==> src/rtl/debounce_pkg.sv <==
// debounce_pkg: shared cycle constants for the 100 MHz board clock and a counter width helper
package debounce_pkg;
  localparam int DB_STABLE_5MS   = 500_000;
  localparam int DB_LONG_1S      = 100_000_000;
  localparam int DB_REPEAT_200MS = 20_000_000;
  function automatic int db_width(input int n);
    return (n < 2) ? 1 : $clog2(n);
  endfunction
endpackage

==> src/rtl/debounce_channel.sv <==
// debounce_channel: one button's synchroniser, stability/hold counters and press/release/long/repeat strobes
// clk, reset (async, active-high); btn_i already polarity-corrected; level_o plus one-cycle strobes
module debounce_channel
  import debounce_pkg::*;
#(
  parameter int STABLE_CYCLES = DB_STABLE_5MS,
  parameter int LONG_CYCLES   = DB_LONG_1S,
  parameter int REPEAT_CYCLES = DB_REPEAT_200MS
) (
  input  logic clk,
  input  logic reset,
  input  logic btn_i,
  output logic level_o,
  output logic press_o,
  output logic release_o,
  output logic long_o,
  output logic repeat_o
);
  localparam int SW = db_width(STABLE_CYCLES);
  localparam int HW = db_width(LONG_CYCLES + 1);
  localparam logic [SW-1:0] S_END = SW'(STABLE_CYCLES - 1);
  localparam logic [HW-1:0] L_END = HW'(LONG_CYCLES - 1);
  localparam logic [HW-1:0] R_END = HW'(REPEAT_CYCLES - 1);
  localparam bit REP_EN = REPEAT_CYCLES != 0;
  logic sync0_q, sync0_d, sync1_q, sync1_d, state_q, state_d;
  logic [SW-1:0] stab_q, stab_d;
  logic [HW-1:0] hold_q, hold_d;
  logic rep_q, rep_d, press_q, press_d, rel_q, rel_d, long_q, long_d, rpt_q, rpt_d;
  logic mismatch, toggle, held;
  always_comb begin
    sync0_d  = btn_i;
    sync1_d  = sync0_q;
    mismatch = sync1_q != state_q;
    toggle   = mismatch && stab_q == S_END;
    stab_d   = (!mismatch || toggle) ? '0 : stab_q + 1'b1;
    state_d  = state_q ^ toggle;
    // held excludes the release edge so no long/repeat strobe can coincide with it
    held     = state_q && !toggle;
    long_d   = held && !rep_q && hold_q == L_END;
    rpt_d    = held && rep_q && REP_EN && hold_q == R_END;
    // reload after each strobe; with repeat disabled the counter parks at 0 once long has fired
    hold_d   = (!held || long_d || rpt_d || (rep_q && !REP_EN)) ? '0 : hold_q + 1'b1;
    rep_d    = held && (rep_q || long_d);
    press_d  = toggle && !state_q;
    rel_d    = toggle && state_q;
  end
  always_ff @(posedge clk or posedge reset) begin
    if (reset) begin
      sync0_q <= 1'b0;
      sync1_q <= 1'b0;
      state_q <= 1'b0;
      stab_q  <= '0;
      hold_q  <= '0;
      rep_q   <= 1'b0;
      press_q <= 1'b0;
      rel_q   <= 1'b0;
      long_q  <= 1'b0;
      rpt_q   <= 1'b0;
    end else begin
      sync0_q <= sync0_d;
      sync1_q <= sync1_d;
      state_q <= state_d;
      stab_q  <= stab_d;
      hold_q  <= hold_d;
      rep_q   <= rep_d;
      press_q <= press_d;
      rel_q   <= rel_d;
      long_q  <= long_d;
      rpt_q   <= rpt_d;
    end
  end
  assign level_o   = state_q;
  assign press_o   = press_q;
  assign release_o = rel_q;
  assign long_o    = long_q;
  assign repeat_o  = rpt_q;
endmodule

==> src/rtl/debounce_bank.sv <==
// debounce_bank: N independent push-button conditioners with optional active-low input inversion
// clk, reset (async, active-high); btn_i[N] raw pins; level_o, press_o, release_o, long_o, repeat_o per channel
module debounce_bank
  import debounce_pkg::*;
#(
  parameter int N             = 4,
  parameter int STABLE_CYCLES = DB_STABLE_5MS,
  parameter int LONG_CYCLES   = DB_LONG_1S,
  parameter int REPEAT_CYCLES = DB_REPEAT_200MS,
  parameter int ACTIVE_LOW    = 0
) (
  input  logic         clk,
  input  logic         reset,
  input  logic [N-1:0] btn_i,
  output logic [N-1:0] level_o,
  output logic [N-1:0] press_o,
  output logic [N-1:0] release_o,
  output logic [N-1:0] long_o,
  output logic [N-1:0] repeat_o
);
  logic [N-1:0] btn_fix;
  assign btn_fix = (ACTIVE_LOW != 0) ? ~btn_i : btn_i;
  for (genvar i = 0; i < N; i++) begin : g_ch
    debounce_channel #(
      .STABLE_CYCLES(STABLE_CYCLES),
      .LONG_CYCLES  (LONG_CYCLES),
      .REPEAT_CYCLES(REPEAT_CYCLES)
    ) u_ch (
      .clk      (clk),
      .reset    (reset),
      .btn_i    (btn_fix[i]),
      .level_o  (level_o[i]),
      .press_o  (press_o[i]),
      .release_o(release_o[i]),
      .long_o   (long_o[i]),
      .repeat_o (repeat_o[i])
    );
  end
endmodule
==> config.mk <==
export PLATFORM = asap7
export DESIGN_NAME = debounce_bank
export DESIGN_NICKNAME = d
export VERILOG_FILES = /design/src/rtl/debounce_pkg.sv /design/src/rtl/debounce_channel.sv /design/src/rtl/debounce_bank.sv
export SDC_FILE = /design/constraint.sdc
export NUM_CORES = 1
export LEC_CHECK = 0
export BUFFER_PORTS_ARGS = -buffer_cell BUFx4_ASAP7_75t_R
export CAP_MARGIN = 0
export CORE_MARGIN = 1
export CORE_UTILIZATION = 50
export CORNER = TC
export CTS_CLUSTER_DIAMETER = 8
export DETAILED_ROUTE_END_ITERATION = 10
export GPL_TIMING_DRIVEN = 1
export HOLD_SLACK_MARGIN = 8.0
export PLACE_DENSITY = 0.74
export REMOVE_ABC_BUFFERS = 1
export SLEW_MARGIN = 20
export SYNTH_ARGS = -nofsm -noshare
export SYNTH_HDL_FRONTEND = slang
export SYNTH_HIERARCHICAL = 1
export SYNTH_MINIMUM_KEEP_SIZE = 0
export SYNTH_SLANG_ARGS = --single-unit
export TNS_END_PERCENT = 50
==> constraint.sdc <==
# times in ps, capacitances in fF
create_clock -name clk -period 470 [get_ports clk]
set_clock_uncertainty 5 [all_clocks]
set_input_delay 47 -clock clk [delete_from_list [all_inputs] [get_ports clk]]
set_output_delay 47 -clock clk [all_outputs]
set_load 1 [all_outputs]
==> out/qor.yml, run 1 <==
reg2reg_from: "g_ch[1].u_ch/hold_q[0]$_DFF_PP0_"
hold_violations: 0
avgSynthCellArea_um2: 0.158
synth_compound_area_share_pct: 5.92
cts_num_sinks: 216
fmax_mhz: 2390
grt_usage_pct: 7.42
antennaDiodeCount: 0
cts_setup_buffers: 0
cp_max_fo: 26
synth_cell_type_count: 25
cts_tree: "done"
final_util_pct: 57.4
status: "finished, final reports clean"
crit_top_cell: "OR4x1"
rows: 65
power.density_mw_per_mm2: 4420
preCtsSetupSlack_ps: 60.0
cts_inserted_buffers: 26
cts-htree-levels: 1
path_cells: "OR5x1 > OR4x1 > OR4x1 > OA21x2 > OA211x2"
crit_path_end_kind: "flip-flop"
drt-pass1-iter-count: 5
reg2reg_depth: 5
place_congestion: 0.532
cp.required_ps: 555
stdcell_count: 1392
dpl.cell_count: 1327
power_uw: 786
pin_count: 26
hold_class: "primary input to async pin"
synth_warnings: 36
num-fill-cells: 1609
cts-root-buf: "BUFx4"
nNetsFinal: 1252
ys_ff_latch: 216
rsz0062_at_grt: "false"
start_util_pct: 50.6
die_w_um: 19.7
area_growth_pct: 13.4
final_cell_mix: "216 x DFFASRHQNx1, 216 x TIEHIx1, 136 x NAND2x1"
drc: 0
insertion_delay_ps: 98
grt_start_max_net_pins: 55
clockBufferDepth: 3
synthXorXnorAreaFrac_pct: 3.27
io_buffers: 25
die-area_um2: 388
maxCapViolCount: 0
finalInstanceArea_um2: 178
tns_ps: 0
wl_per_cell_um: 1.72
cp_top_family: "simple AND/OR/NAND/NOR gates"
crit_arrival_ps: 503
synthAdderAreaFrac_pct: 0
crit_path_start_kind: "flip-flop"
synth_area_um2: 157
period_needed_ps: 419
yosysSeqAreaShare_pct: 52.2
leakagePower_nw: 122
synth_comb_area_leader: "simple AND/OR/NAND/NOR gates"
path_class: "flip-flop to flip-flop"
hold_ws_ps: 16.1
synthCells: 992
dp_hpwl_um: 1640
layout_setup_ws_ps: 51.2
dpl-instance-area_um2: 169
via_per_inst: 7.02
crit_slowest_cell: "DFFASRHQNx1"
setup_viol: 0
synth_simple_gate_area_share_pct: 34.5
overflow: 0
core_area_um2: 310
drt_iter0_markers: 224
grt_pass1_wl_um: 4060
ff2ff_setup_slack_ps: 51
cp_num_buf_inv: 0
slew_headroom_pct: 19.9
ir_drop_mv: 1.64
ant_nets: 0
wl_um: 2390
tightest_slew_ps: 256
clkTransAtPathRegs_ps: 16
slew_viol_final: 0
drive_gt1_share_pct: 24.9
dr_total_vias: 9778
die_h_um: 19.7
r2r-end: "g_ch[1].u_ch/hold_q[19]$_DFF_PP0_"
finalCritPeriodShare_pct: 89.1
cts-resized-gates: 0
grt_pass1_vias: 9159
path_depth: 5
cpPeakStageDelay_ps: 78
-- worst reg2reg max path: cells and delay by family, from the launching register on --
family	cells	stage delay, ps
compound gates	2	133
flops	1	78
simple gates	3	195
-- worst max path at each step --
stage                                             end                             start  slack (ps)
finish              g_ch[1].u_ch/hold_q[19]$_DFF_PP0_  g_ch[1].u_ch/hold_q[0]$_DFF_PP0_          51
global route        g_ch[1].u_ch/hold_q[19]$_DFF_PP0_  g_ch[1].u_ch/hold_q[0]$_DFF_PP0_          40
CTS                 g_ch[2].u_ch/hold_q[24]$_DFF_PP0_  g_ch[2].u_ch/hold_q[0]$_DFF_PP0_          54
detailed placement  g_ch[1].u_ch/hold_q[20]$_DFF_PP0_  g_ch[1].u_ch/hold_q[0]$_DFF_PP0_          60
global placement    g_ch[1].u_ch/hold_q[19]$_DFF_PP0_  g_ch[1].u_ch/hold_q[0]$_DFF_PP0_          64
floorplan           g_ch[0].u_ch/hold_q[12]$_DFF_PP0_  g_ch[0].u_ch/hold_q[0]$_DFF_PP0_          91
-- synth_stat cells (all sizes together) --
cell type,instances,area [µm²]
OA21,8,0.816
DFFASRHQN,216,81.9
AND2,32,3.97
OA31,4,0.875
AOI22,4,0.583
BUF,32,3.09
AND3,152,14.2
OR3,52,4.55
NOR2,12,1.05
OR4,52,5.31
OAI21,40,4.67
AND5,4,0.467
XNOR2,12,1.92
INV,72,3.15
XOR2,20,3.21
TIEHI,4,0.175
OA211,20,2.33
NOR3,12,1.92
NAND2,136,11.9
OR5,44,5.13
OR2,64,5.60
-- repair_timing --
item | CTS | global route
hold buffers | 16 | 3
endpoints found under the setup margin | 0 | 0
hold endpoints to repair | 4 | 54
-- state kept, by name, summed over array words and instances, names as in the netlist --
name                 count
g_ch.u_ch/rep_q          4
g_ch.u_ch/sync1_q        4
g_ch.u_ch/long_o         4
g_ch.u_ch/release_o      4
g_ch.u_ch/repeat_o       4
g_ch.u_ch/level_o        4
g_ch.u_ch/press_o        4
g_ch.u_ch/sync0_q        4
g_ch.u_ch/stab_q        76
g_ch.u_ch/hold_q       108
-- kinds of logic after synthesis --
| group | after synthesis |
|---|---|
| buffers and inverters | 104 |
| other | 4 |
| flip-flops | 216 |
| AO/OA/AOI/OAI | 76 |
| XOR/XNOR | 32 |
| AND/OR/NAND/NOR | 560 |
-- report_power, final --
part	switching, mW	leakage (nW)	internal, mW
Clock	0.183	8.51	0.255
Combinational	0.0291	82.6	0.00991
Sequential	0.00371	30.7	0.305
Total	0.216	122	0.570
-- metal layers --
metal	up-vias	global-route usage, %	wire length [µm]
M2	5598	17.9	947
M5	0	1.48	64
M1	3742	-	-
M6	0	0	0
M7	-	0	0
M3	385	15.5	1220
M4	53	1.36	158
-- layout make-up --
| type | count | area (µm²) | area share, % |
|---|---|---|---|
| Sequential cell | 216 | 81.9 | 46.1 |
| Multi-Input combinational cell | 668 | 68.5 | 38.5 |
| Tie cell | 216 | 9.45 | 5.31 |
| Clock buffer | 44 | 6.49 | 3.65 |
| Timing Repair Buffer | 46 | 4.52 | 2.54 |
| Tap cell | 130 | 3.79 | 2.13 |
| Inverter | 72 | 3.21 | 1.80 |
No activity file was read; power rests on OpenSTA's default activity.
==> run 2, diff against run 1 <==
--- a/config.mk
+++ b/config.mk
@@ -10,6 +10,7 @@
 export CORE_MARGIN = 1
 export CORE_UTILIZATION = 50
 export CORNER = TC
+export CTS_BUF_LIST = BUFx8_ASAP7_75t_R
 export CTS_CLUSTER_DIAMETER = 8
 export DETAILED_ROUTE_END_ITERATION = 10
 export GPL_TIMING_DRIVEN = 1
==> out/qor.yml, run 2 (same netlist as run 1, synthesis figures left out) <==
cpPeakStageDelay_ps: 78  # about the same
pin_count: 26  # unchanged
finalInstanceArea_um2: 177  # was 178 µm²
via_per_inst: 7.07  # was 7.02
top_register: "g_ch.u_ch/hold_q"  # unchanged
final-seq-area_um2: 81.9  # unchanged
insertion_delay_ps: 83  # was 98 ps
cts-root-buf: "BUFx8"  # was BUFx4
rows: 65  # unchanged
dp_hpwl_um: 1640  # unchanged
grt_pass1_vias: 9125  # was 9159
setup_viol: 0  # unchanged
wl_per_cell_um: 1.72  # about the same
area_growth_pct: 13.0  # was 13.4%
place_congestion: 0.532  # unchanged
cts-resized-gates: 0  # unchanged
hold_class: "primary input to async pin"  # unchanged
ant_nets: 0  # unchanged
fmax_mhz: 2390  # about the same
power.density_mw_per_mm2: 4360  # was 4420 mW/mm²
crit_slowest_cell: "DFFASRHQNx1"  # unchanged
die-area_um2: 388  # unchanged
crit_path_start_kind: "flip-flop"  # unchanged
clockBufferDepth: 3  # unchanged
die_h_um: 19.7  # unchanged
slew_viol_final: 0  # unchanged
overflow: 0  # unchanged
largest_reg_flops: 108  # unchanged
grt_pass1_wl_um: 4050  # was 4060 µm
grt_usage_pct: 7.42  # about the same
start_util_pct: 50.6  # unchanged
multiInputGateArea_um2: 68.5  # unchanged
antennaDiodeCount: 0  # unchanged
wl_um: 2390  # about the same
power_uw: 773  # was 786 µW
rsz0062_at_grt: "false"  # unchanged
leakagePower_nw: 121  # was 122 nW
cp_max_fo: 26  # unchanged
cts-htree-levels: 1  # unchanged
period_needed_ps: 418  # was 419 ps
num-fill-cells: 1603  # was 1609
io_buffers: 25  # unchanged
ir_drop_mv: 1.54  # was 1.64 mV
die_w_um: 19.7  # unchanged
cts_num_sinks: 216  # unchanged
final_util_pct: 57.2  # was 57.4%
crit_path_end_kind: "flip-flop"  # unchanged
nNetsFinal: 1247  # was 1252
path_cells: "OR5x1 > OR4x1 > OR4x1 > OA21x2 > OA211x2"  # unchanged
crit_arrival_ps: 488  # was 503 ps
finalCritPeriodShare_pct: 88.9  # was 89.1%
drt-pass1-iter-count: 4  # was 5
slew_headroom_pct: 19.5  # was 19.9%
cts_inserted_buffers: 26  # unchanged
drt_iter0_markers: 197  # was 224
largestRegisters: "g_ch.u_ch/hold_q x108, g_ch.u_ch/stab_q x76"  # unchanged
grt_start_max_net_pins: 55  # unchanged
drive_gt1_share_pct: 23.8  # was 24.9%
crit_top_cell: "OR4x1"  # unchanged
hold_violations: 0  # unchanged
dr_total_vias: 9806  # was 9778
cts_tree: "done"  # unchanged
maxCapViolCount: 0  # unchanged
tns_ps: 0  # unchanged
path_class: "flip-flop to flip-flop"  # unchanged
clkTransAtPathRegs_ps: 16  # about the same
core_area_um2: 310  # unchanged
dpl-instance-area_um2: 169  # unchanged
tightest_slew_ps: 258  # was 256 ps
status: "finished, final reports clean"  # unchanged
final_cell_mix: "216 x DFFASRHQNx1, 216 x TIEHIx1, 136 x NAND2x1"  # unchanged
drc: 0  # unchanged
cp.required_ps: 540  # was 555 ps
==> run 2: changes by cell type in the layout (fill, tap and decap cells not counted) <==
cell | before | now
BUFx2 | 29 | 14
INVx1 | 68 | 78
INVx2 | 4 | 5
BUFx4 | 28 | 25
BUFx8 | 30 | 33
BUFx10 | 1 | 0
==> run 2: path summary, 6_finish.rpt <==
| kind | slack [ps] | endpoint | depth (start not counted) | from |
|---|---|---|---|---|
| min reg2reg | 42 | g_ch[2].u_ch/sync1_q$_DFF_PP0_ | 1 | g_ch[2].u_ch/sync0_q$_DFF_PP0_ |
| min in group clk | 19 | g_ch[1].u_ch/sync0_q$_DFF_PP0_ | 4 | btn_i[1] |
| max reg2reg | 52 | g_ch[1].u_ch/hold_q[19]$_DFF_PP0_ | 5 | g_ch[1].u_ch/hold_q[0]$_DFF_PP0_ |
| max in group asynchronous | 358 | g_ch[3].u_ch/hold_q[15]$_DFF_PP0_ | 3 | reset |
| max | 52 | g_ch[1].u_ch/hold_q[19]$_DFF_PP0_ | 5 | g_ch[1].u_ch/hold_q[0]$_DFF_PP0_ |
| min | 19 | g_ch[1].u_ch/hold_q[2]$_DFF_PP0_ | 4 | reset |
==> run 2: area by class of cell <==
cell class,count,area share [%]
Timing Repair Buffer,41,2.34
Tie cell,216,5.33
Clock inverter,11,0.280
Sequential cell,216,46.2
Multi-Input combinational cell,668,38.6
Tap cell,130,2.14
Clock buffer,33,3.26
Inverter,72,1.81
==> run 2: worst max-delay path, delay by kind of cell (launching register included) <==
family	cells	cell delay [ps]
AND/OR/NAND/NOR	3	193
AO/OA/AOI/OAI	2	126
flip-flops	1	78
==> run 2: timing repair <==
action | in CTS | in global routing
hold buffers | 12 | 2
hold endpoints to repair | 4 | 7
setup buffers | 0 | 0
==> run 2: power by group <==
group	leakage, nW	switching [mW]	total (mW)	internal, mW
Combinational	82.2	0.0290	0.0384	0.00938
Sequential	30.7	0.00371	0.309	0.305
Clock	8.19	0.185	0.425	0.240
Total	121	0.217	0.773	0.555
==> run 2: metal layers <==
metal  routed length (µm)  part of all wire, %  vias up  track usage, %
M7                      0                    0        -               0
M4                    161                  6.7       52            1.48
M3                   1220                   51      402            15.4
M6                      0                    0        0               0
M2                    947                   40     5620            17.9
M5                     57                  2.4        0            1.44
M1                      -                    -     3732               -
==> run 2: per-stage QoR <==
| step | cells | hold WS [ps] | worst slack, ps |
|---|---|---|---|
| 6_report | 1387 | 18.6 | 52.0 |
| 3_3_place_gp | 1327 | 42.2 | 64.5 |
| 3_5_place_dp | 1327 | 42.2 | 60.0 |
| 2_1_floorplan | 1172 | 31.6 | 91.4 |
| 4_1_cts | 1383 | 15.2 | 56.2 |
| 5_1_grt | 1387 | 13.9 | 40.7 |
==> run 3, diff against run 2 <==
--- a/config.mk
+++ b/config.mk
@@ -5,6 +5,7 @@
 export SDC_FILE = /design/constraint.sdc
 export NUM_CORES = 1
 export LEC_CHECK = 0
+export ABC_AREA = 1
 export BUFFER_PORTS_ARGS = -buffer_cell BUFx4_ASAP7_75t_R
 export CAP_MARGIN = 0
 export CORE_MARGIN = 1
==> out/qor.yml, run 3 <==
status: "finished, final reports clean"  # unchanged
antennaDiodeCount: 0  # unchanged
drt_iter0_markers: 190  # was 197
largest_reg_flops: 108  # unchanged
overflow: 0  # unchanged
nNetsFinal: 1662  # was 1247
synth_most_common_cell: "DFFASRHQNx1"  # unchanged
crit_path_start_kind: "flip-flop"  # unchanged
pin_count: 26  # unchanged
setup_viol: 0  # unchanged
hold_violations: 0  # unchanged
synth_simple_gate_area_share_pct: 40.9  # was 34.5%
reg2reg_depth: 8  # was 5
insertion_delay_ps: 83  # about the same
crit_arrival_ps: 436  # was 488 ps
synth_comb_area_leader: "simple AND/OR/NAND/NOR gates"  # unchanged
ff2ff_setup_slack_ps: 102  # was 52 ps
synth_compound_area_share_pct: 7.13  # was 5.92%
crit_top_cell: "NAND2x2"  # was OR4x1
leakagePower_nw: 145  # was 121 nW
synthCells: 1380  # was 992
hold_ws_ps: 18.0  # was 18.6 ps
finalInstanceArea_um2: 220  # was 177 µm²
crit_path_end_kind: "flip-flop"  # unchanged
cp_top_family: "simple AND/OR/NAND/NOR gates"  # unchanged
worstHoldPathCells: 4
layout_setup_ws_ps: 102  # was 52.0 ps
drc: 0  # unchanged
final_cell_mix: "216 x DFFASRHQNx1, 216 x TIEHIx1, 211 x INVx1"  # was 216 x DFFASRHQNx1, 216 x TIEHIx1, 136 x NAND2x1
wl_um: 2830  # was 2390 µm
ys_ff_latch: 216  # unchanged
dr_total_vias: 11300  # was 9806
synthTopCellsByArea: "DFFASRHQNx1 41%, NAND2x1 8.3%, NOR2x1 8.3%, INVx1 4.5%, AND2x2 4.2%"  # was DFFASRHQNx1 52%, NAND2x1 7.6%, AND3x1 5.1%, AND3x2 3.9%, OR2x2 3.6%
synth_cell_type_count: 25  # unchanged
core_area_um2: 391  # was 310 µm²
cts_num_sinks: 216  # unchanged
via_per_inst: 6.22  # was 7.07
fmax_mhz: 2720  # was 2390 MHz
synth_area_um2: 198  # was 157 µm²
clkTransAtPathRegs_ps: 15  # was 16 ps
period_needed_ps: 368  # was 418 ps
synth_warnings: 36  # unchanged
grt_pass1_vias: 10900  # was 9125
die-area_um2: 479  # was 388 µm²
dpl.cell_count: 1755  # was 1327
dp_hpwl_um: 2060  # was 1640 µm
grt_pass1_wl_um: 4930  # was 4050 µm
synth_top_area_share_pct: 41.4  # was 52.2%
drive_gt1_share_pct: 21.2  # was 23.8%
path_depth: 8  # was 5
top_register: "g_ch.u_ch/hold_q"  # unchanged
largestRegisters: "g_ch.u_ch/hold_q x108, g_ch.u_ch/stab_q x76"  # unchanged
preCtsSetupSlack_ps: 104  # was 60.0 ps
die_h_um: 21.9  # was 19.7 µm
slew_viol_final: 0  # unchanged
cts_tree: "done"  # unchanged
ant_nets: 0  # unchanged
rsz0062_at_grt: "false"  # unchanged
grt_start_max_net_pins: 55  # unchanged
finalCritPeriodShare_pct: 78.3  # was 88.9%
cp.required_ps: 538  # was 540 ps
cpPeakStageDelay_ps: 102  # was 78 ps
io_buffers: 25  # unchanged
cts-resized-gates: 0  # unchanged
place_congestion: 0.553  # was 0.532
rows: 73  # was 65
tns_ps: 0  # unchanged
start_util_pct: 50.6  # about the same
wl_per_cell_um: 1.55  # was 1.72 µm
cts-htree-levels: 1  # unchanged
grt_usage_pct: 7.42  # about the same
synthXorXnorAreaFrac_pct: 4.22  # was 3.27%
async_flop_share_pct: 100  # unchanged
avgSynthCellArea_um2: 0.143  # was 0.158 µm²
synthAdderAreaFrac_pct: 0  # unchanged
cp_max_fo: 24  # was 26
cts_inserted_buffers: 27  # was 26
path_cells: "NOR2x2 > NAND2x2 > INVx3 > NAND2x2 > NOR2x2 > OAI21x1 > NAND2x2 > NOR2x1"  # was OR5x1 > OR4x1 > OR4x1 > OA21x2 > OA211x2
ir_drop_mv: 1.57  # was 1.54 mV
final_util_pct: 56.4  # was 57.2%
drt-pass1-iter-count: 4  # unchanged
synth_flop_cell: "DFFASRHQNx1"  # unchanged
power_uw: 767  # was 773 µW
yosys.area.top_type: "DFFASRHQNx1"  # unchanged
cp_num_buf_inv: 1  # was 0
tightest_slew_ps: 232  # was 258 ps
path_class: "flip-flop to flip-flop"  # unchanged
yosysSeqAreaShare_pct: 41.4  # was 52.2%
stdcell_count: 1820  # was 1387
die_w_um: 21.9  # was 19.7 µm
dpl-instance-area_um2: 212  # was 169 µm²
hold_class: "primary input to flip-flop"  # was primary input to async pin
synth_common_cells: "216 x DFFASRHQNx1, 204 x INVx1, 188 x NAND2x1, 188 x NOR2x1, 96 x AND2x2"  # was 216 x DFFASRHQNx1, 136 x NAND2x1, 92 x AND3x1
area_growth_pct: 11.4  # was 13.0%
cts-root-buf: "BUFx8"  # unchanged
slew_headroom_pct: 27.5  # was 19.5%
maxCapViolCount: 0  # unchanged
power.density_mw_per_mm2: 3480  # was 4360 mW/mm²
crit_slowest_cell: "NAND2x2"  # was DFFASRHQNx1
clockBufferDepth: 3  # unchanged
==> run 3: cell types whose count changed after synthesis, moves of 28 or more <==
cell and change:
NOR2x1 +176, NOR2x2 +44, OR2x2 -56, AND2x2 +84
INVx1 +132, AOI21x1 +56, OR5x1 -44, AND3x2 -60
OR4x1 -36, NAND3x1 +44, NAND2x1 +52, AND3x1 -28
OR3x1 -36
==> run 3: cells by family (layout without fill, tap and decap cells) <==
family,Yosys count,count (layout)
compound gates,124,124
buf+inv,232,314
xor+xnor,52,52
flops,216,216
simple gates,752,752
other cells,4,216
==> run 3: repair_timing <==
action                                 CTS  global route
setup buffers                            0             0
hold buffers                            13             1
endpoints found under the hold margin   35            25
setup endpoints to repair                0             0
==> run 3: worst min-delay path, delay by kind of cell <==
family | cells | cell delay, ps
buffers and inverters | 4 | 73
==> run 3: path summary, 6_finish.rpt <==
check	start	end
worst max register to register	g_ch[0].u_ch/hold_q[0]$_DFF_PP0_	g_ch[0].u_ch/hold_q[14]$_DFF_PP0_
min in group asynchronous	reset	g_ch[2].u_ch/stab_q[7]$_DFF_PP0_
worst max-delay path	g_ch[0].u_ch/hold_q[0]$_DFF_PP0_	g_ch[0].u_ch/hold_q[14]$_DFF_PP0_
max in group asynchronous	reset	g_ch[3].u_ch/hold_q[23]$_DFF_PP0_
worst min-delay path	btn_i[3]	g_ch[3].u_ch/sync0_q$_DFF_PP0_
worst min register to register	g_ch[3].u_ch/sync0_q$_DFF_PP0_	g_ch[3].u_ch/sync1_q$_DFF_PP0_
==> run 3: per-layer routing <==
layer | share of wire, % | vias to the layer above | global-route usage [%] | routed length [µm]
M7 | 0 | - | 0 | 0
M6 | 0 | 0 | 0 | 0
M5 | 2.0 | 0 | 1.47 | 57
M4 | 5.5 | 57 | 1.37 | 157
M3 | 50 | 259 | 15.2 | 1410
M2 | 43 | 6430 | 18.2 | 1210
M1 | - | 4575 | - | -
==> run 3: final cells by class <==
type	count	area (µm²)
clock buffers	30	5.25
clock inverters	17	0.846
fillers	2034	170
inverters	216	9.74
multi-input cells	928	103
flip-flops and latches	216	81.9
well taps	146	4.26
tie cells	216	9.45
repair buffers	51	5.53
==> run 3: report_power, final <==
| group | internal (mW) | leakage (nW) | switching [mW] |
|---|---|---|---|
| sequential | 0.305 | 30.7 | 0.00314 |
| clock | 0.222 | 7.78 | 0.194 |
| combinational | 0.0102 | 107 | 0.0326 |
| total | 0.538 | 145 | 0.230 |
